$ cat config.mk
export PLATFORM = ihp-sg13g2
export DESIGN_NAME = tdc_fine_encoder
export DESIGN_NICKNAME = d
export VERILOG_FILES = /design/src/rtl/tdc_fine_encoder.sv
export SDC_FILE = /design/constraint.sdc
export NUM_CORES = 2
export LEC_CHECK = 0
export BUFFER_PORTS_ARGS = -buffer_cell sg13g2_buf_1
export CORE_MARGIN = 30
export CORE_UTILIZATION = 30
export CTS_CLUSTER_DIAMETER = 100
export DETAILED_ROUTE_END_ITERATION = 16
export SETUP_SLACK_MARGIN = 0.05
export SLEW_MARGIN = 25
export SYNTH_ARGS = -nofsm -noshare
export SYNTH_HDL_FRONTEND = slang
export SYNTH_SLANG_ARGS = --single-unit
$ cat constraint.sdc
create_clock -name clk -period 41 [get_ports clk]
set_clock_uncertainty 0.05 [all_clocks]
set_input_delay 6.15 -clock clk [delete_from_list [all_inputs] [get_ports clk]]
set_output_delay 6.15 -clock clk [all_outputs]
set_load 0.01 [all_outputs]
$ cat src/rtl/tdc_fine_encoder.sv
// Fine-time stage: synchronises the delay-chain taps, snapshots a hit, converts
// the thermometer to a binary fine code and sequences the delay-chain clear.
module tdc_fine_encoder #(
  parameter int unsigned TAPS      = 400,
  parameter int unsigned CW        = 9,
  parameter int unsigned SYNC_DP   = 2,
  parameter int unsigned CLR_HOLD  = 4,
  parameter int unsigned STUCK_LIM = 64
) (
  input  logic            clk,
  input  logic            rst,
  input  logic [TAPS-1:0] delay_tap,
  input  logic            mode,
  output logic [CW-1:0]   fine_val,
  output logic            fine_vld,
  output logic            overflow,
  output logic            clr,
  output logic            busy,
  output logic            stuck
);
  localparam int unsigned GW        = 16;
  localparam int unsigned NG        = (TAPS + GW - 1) / GW;
  localparam int unsigned HW        = (CLR_HOLD > 2) ? $clog2(CLR_HOLD) : 1;
  localparam int unsigned HOLD_LAST = (CLR_HOLD > 2) ? CLR_HOLD - 2 : 0;
  localparam int unsigned SW        = $clog2(STUCK_LIM + 1);

  // ENC1/ENC2 are carried by the pv shift register, not the state register,
  // so the clear sequence can run alongside the encode.
  typedef enum logic [2:0] {IDLE, CAPTURE, ENC1, ENC2, CLEAR, WAIT_LOW} state_t;

  state_t            state;
  logic [TAPS-1:0]   sync_q [SYNC_DP];
  logic [TAPS-1:0]   s;
  logic [TAPS-1:0]   snap;
  logic [NG*GW-1:0]  snap_pad;
  logic              mode_q, m1, cap;
  logic [HW-1:0]     hold_cnt;
  logic [SW-1:0]     stuck_cnt;
  logic [2:0]        pv;
  logic [4:0]        grp   [NG];
  logic [4:0]        grp_q [NG];
  logic [TAPS:0]     first_zero, fz_q;
  logic [CW-1:0]     sum, idx, enc_q;

  always_ff @(posedge clk or posedge rst) begin
    if (rst) begin
      for (int unsigned i = 0; i < SYNC_DP; i++) sync_q[i] <= '0;
    end else begin
      sync_q[0] <= delay_tap;
      for (int unsigned i = 1; i < SYNC_DP; i++) sync_q[i] <= sync_q[i-1];
    end
  end

  assign s        = sync_q[SYNC_DP-1];
  assign cap      = (state == IDLE) && s[0];
  assign snap_pad = (NG*GW)'(snap);

  // Stage-1 combinational: 16-bit partial popcounts and one-hot first zero
  // (bit TAPS of first_zero marks an all-ones snapshot).
  always_comb begin
    logic run;
    run = 1'b1;
    first_zero = '0;
    for (int unsigned g = 0; g < NG; g++) begin
      grp[g] = '0;
      for (int unsigned b = 0; b < GW; b++)
        grp[g] = grp[g] + 5'(snap_pad[g*GW+b]);
    end
    for (int unsigned i = 0; i < TAPS; i++) begin
      first_zero[i] = run & ~snap[i];
      run = run & snap[i];
    end
    first_zero[TAPS] = run;
  end

  always_comb begin
    sum = '0;
    idx = '0;
    for (int unsigned g = 0; g < NG; g++) sum = sum + CW'(grp_q[g]);
    for (int unsigned i = 0; i <= TAPS; i++)
      if (fz_q[i]) idx = idx | CW'(i);
  end

  always_ff @(posedge clk or posedge rst) begin
    if (rst) begin
      pv       <= '0;
      fz_q     <= '0;
      m1       <= 1'b0;
      enc_q    <= '0;
      fine_vld <= 1'b0;
      fine_val <= '0;
      overflow <= 1'b0;
      for (int unsigned g = 0; g < NG; g++) grp_q[g] <= '0;
    end else begin
      pv <= {pv[1:0], cap};
      if (pv[0]) begin
        for (int unsigned g = 0; g < NG; g++) grp_q[g] <= grp[g];
        fz_q <= first_zero;
        m1   <= mode_q;
      end
      if (pv[1]) enc_q <= m1 ? idx : sum;
      fine_vld <= pv[2];
      if (pv[2]) begin
        fine_val <= enc_q;
        overflow <= (enc_q == CW'(TAPS));
      end
    end
  end

  // CLEAR covers CLR_HOLD-1 cycles; the mandatory WAIT_LOW cycle completes the hold.
  always_ff @(posedge clk or posedge rst) begin
    if (rst) begin
      state    <= IDLE;
      snap     <= '0;
      mode_q   <= 1'b0;
      clr      <= 1'b0;
      busy     <= 1'b0;
      hold_cnt <= '0;
    end else begin
      case (state)
        IDLE: if (s[0]) begin
          snap   <= s;
          mode_q <= mode;
          busy   <= 1'b1;
          state  <= CAPTURE;
        end
        CAPTURE: begin
          clr      <= 1'b1;
          hold_cnt <= '0;
          state    <= (CLR_HOLD > 1) ? CLEAR : WAIT_LOW;
        end
        CLEAR: begin
          hold_cnt <= hold_cnt + HW'(1);
          if (hold_cnt == HW'(HOLD_LAST)) state <= WAIT_LOW;
        end
        WAIT_LOW: if (!s[0]) begin
          clr   <= 1'b0;
          busy  <= 1'b0;
          state <= IDLE;
        end
        default: state <= IDLE;
      endcase
    end
  end

  always_ff @(posedge clk or posedge rst) begin
    if (rst) begin
      stuck_cnt <= '0;
      stuck     <= 1'b0;
    end else if (!clr) begin
      stuck_cnt <= '0;
    end else begin
      if (stuck_cnt != SW'(STUCK_LIM)) stuck_cnt <= stuck_cnt + SW'(1);
      if (stuck_cnt >= SW'(STUCK_LIM - 1) && s[0]) stuck <= 1'b1;
    end
  end

endmodule

==> results.md <==
Worst setup path:
- The largest fanout on the critical path is 8.
- The path type of the worst setup path is input pin to asynchronous set/reset pin.
- The sort of element at the end of the critical path is an asynchronous set/reset pin.
- For the worst setup path, the data required time is 41.22 ns.
- The element type at the critical path start is an input pin.
- The critical path arrival is between 9 and 10 ns.

Global routing:
- In the global route stage, Metal2 resource usage came out at 0.1750.
- The layer flagged by global routing as most heavily used is Metal2.
- After global routing the overflow that remains totals 0.
- The number of antenna violations at the first check in global routing is 0.
- The via count of the first global-routing pass is ~60k.
- The Metal3 global-route usage is 0.1328.
- For this run, the total global-route usage over all layers was measured as 0.07876.
- The first global-routing pass estimated 518.8 mm of wire.
- The largest net degree at the start of global routing is 17.
- The Metal4 track demand over resource in global routing is 0.009056.

STA:
- The maximum clock frequency is 111.2 MHz.
- The count of endpoints failing hold in the final timing report is 0.
- Adding up every negative setup slack in the final design gives 0 ns.
- Across all hold checks on the routed design, the worst slack comes to 0.1381 ns.
- Setup repair after global routing left no endpoint under its margin.
- The number of max-fanout violations in the final report was 1.
- The worst slew margin relative to its limit is 0.6805.
- The worst setup slack after layout is approximately 32 ns.
- The transition time at the pin with the least slew margin is roughly 0.8 ns.
- The final worst-path cycle share is 0.2194.
- The clock period could shrink to around 9 ns.
- Setup violations remaining at the end of the flow were counted as 0.
- The final number of max-transition violations came to 0.

Floorplan:
- The y dimension of the die is 765.3 um.
- The die area is a little under 600000 um2.
- The initial core utilization is 0.3013.
- The cell row count is 186.
- The well tap count is 0.
- In this run the horizontal extent of the chip is 765.3 um.
- The number of placed I/O pins is 417.
- The region available for standard cell placement spans 495400 um2.

Placed design:
- The weighted congestion at the end of routability-driven global placement is around 0.6.
- Input and output buffers added on the ports amount to 416.
- The worst setup timing slack at the placement stage is 31.45 ns.
- The post-DP HPWL is about 310 mm.

Run:
- The tool flagged a number of max-cap violations equal to 0.

Drt:
- The number of vias after detailed routing is between 60k and 70k.
- In the routed design, unresolved DRC markers number 0.
- After detailed routing, the number of vias per cell comes to 7.121.
- The routed design uses 171.1 mm of Metal3 wire.
- The DRC violation total after the first TritonRoute iteration is 4431.
- The detailed-route wire length per cell is roughly 44 um.
- Detailed routing placed a total of roughly 23 mm of wire on Metal4.
- The total iterations of the first detailed-routing run is 7.
- After detailed routing, the wire length on Metal2 is 173.5 mm.
- The final wirelength is 372.1 mm.
- The final antenna-violating net count is 0.

Synth:
- Synthesis produced a netlist with a net count of 8518.
- The cell area that synthesis handed to floorplanning was 149300 um2.
- For this run, the leading register cell type out of synthesis is dfrbpq_1.
- By area the synthesized netlist is led by dfrbpq_1, xnor2_1, o21ai_1.
- The post-synthesis register bit count is 1764.
- For this run, the number of Yosys warnings is 1.
- The fraction of synthesized cell area taken by the top area cell type is 0.5790.
- In the synthesized netlist, the number of instances is between 8k and 9k.
- For this run, the register share of the synthesized area comes to 0.5790.
- The number of different library cells used by synthesis comes to 39.
- The commonest cells after synthesis are dfrbpq_1, o21ai_1, nand2_1.
- dfrbpq_1 is the most common cell in the netlist.
- The average instance in the mapped netlist occupies 18.39 um2.
- Of all cell types, the one taking the most synthesized area is dfrbpq_1.

Clocking:
- The clock net in this run drives a total of 1764 sinks.
- TritonCTS built the clock tree.
- The count of instances resized after the clock tree is built is 0.
- In this run, CTS created clock tree buffers numbering slightly above 300.
- After clock tree synthesis, the clock-pin slew on the worst setup and hold paths is 0.02 ns.
- No sink is reached through more buffers than the 4 on the longest clock path.
- The number of setup buffers added after CTS is 0.
- Clock latency on the worst-skew pair, taken at its later pin, is 0.47 ns.
- In this run, post-CTS hold repair placed 0 buffers.
- The cell sitting at the root of the clock tree is a buf_16.
- The H-tree was split into 6 levels.

Status:
- The flow ran to the end, but the final reports show violations.
- The final reports fail on fanout limit.

Cells and area:
- The share of cells above drive strength 1 is 0.04498.
- The relative area change from synthesis to final layout is 10.09%.
- For this run, the share of the core covered by cells in the final layout is 0.3317.
- The final layout contains 8851 nets.
- 0 antenna diodes ended up in the layout.

Min path:
- The path class of the tightest hold or removal check is flop to flop.
## placed cells by master, fill, tap and decap left out, drive strengths merged, types with 121 or more instances in the layout
cell,netlist,final
dfrbpq,1764,1764
buf,910,1276
o21ai,899,899
nand2,874,874
xnor2,632,632
nor2,422,422
mux2,310,310
a21oi,286,286
inv,253,264
nor4,202,202
nand3,194,194
nand4,183,183
nand2b,166,166
a21o,162,162
nor3,155,155
and2,124,124
xor2,121,121
## final timing paths
path	start	to	slack (ns)	depth (start not counted)
max	rst	s[178]	32.00	14
min	sync_q[496]	s[96]	0.14	0
min reg2reg	sync_q[496]	s[96]	0.14	0
max in group clk	clr	clr	33.91	1
min in group asynchronous	rst	state[0]	5.95	2
max reg2reg	snap[13]	fz_q[303]	36.19	17
## state kept, by name, summed over array words and instances, names as in the netlist, 2 cells and up
signal,flops
stuck_cnt,7
fz_q,400
sync_q,400
enc_q,9
grp_q,125
state,2
hold_cnt,2
snap,400
s,400
fine_val,9
pv,3
## stage by stage
step / std cells / area (um2)
detailed placement: 8139 / 148800
global placement: 8139 / 148800
finish: 8492 / 164300
CTS: 8492 / 164300
global route: 8492 / 164300
floorplan: 8115 / 149300
## worst max-delay path, cell delays in order
cell	delay (ns)
buf_1	0.06
inv_1	0.11
buf_1	0.18
buf_1	0.24
buf_1	0.26
buf_1	0.25
buf_1	0.32
buf_1	0.23
buf_1	0.26
buf_1	0.23
buf_1	0.22
buf_1	0.20
buf_1	0.23
buf_1	0.26
## per-layer routing
layer   share of wire  vias up
Metal5          0.011        -
Metal1              -    29320
Metal3           0.46     2441
Metal2           0.47    28470
Metal4          0.063      247
## cell families after synthesis
logic type | share of synthesized area
simple gates | 0.1558
mux | 0.03769
compound gates | 0.09633
xor+xnor | 0.07323
flops | 0.5790
buf+inv | 0.05796
## final cells by class
type / count / area (um2)
clock buffers: 342 / 15470
clock inverters: 11 / 76.20
fillers: 30820 / 331100
inverters: 253 / 1388
multi-input cells: 5188 / 54180
flip-flops and latches: 1764 / 86420
repair buffers: 934 / 6779
Power is left out: the tool's default activity adds up to more than one toggle a clock period on the data nets, which glitch-free logic cannot reach.
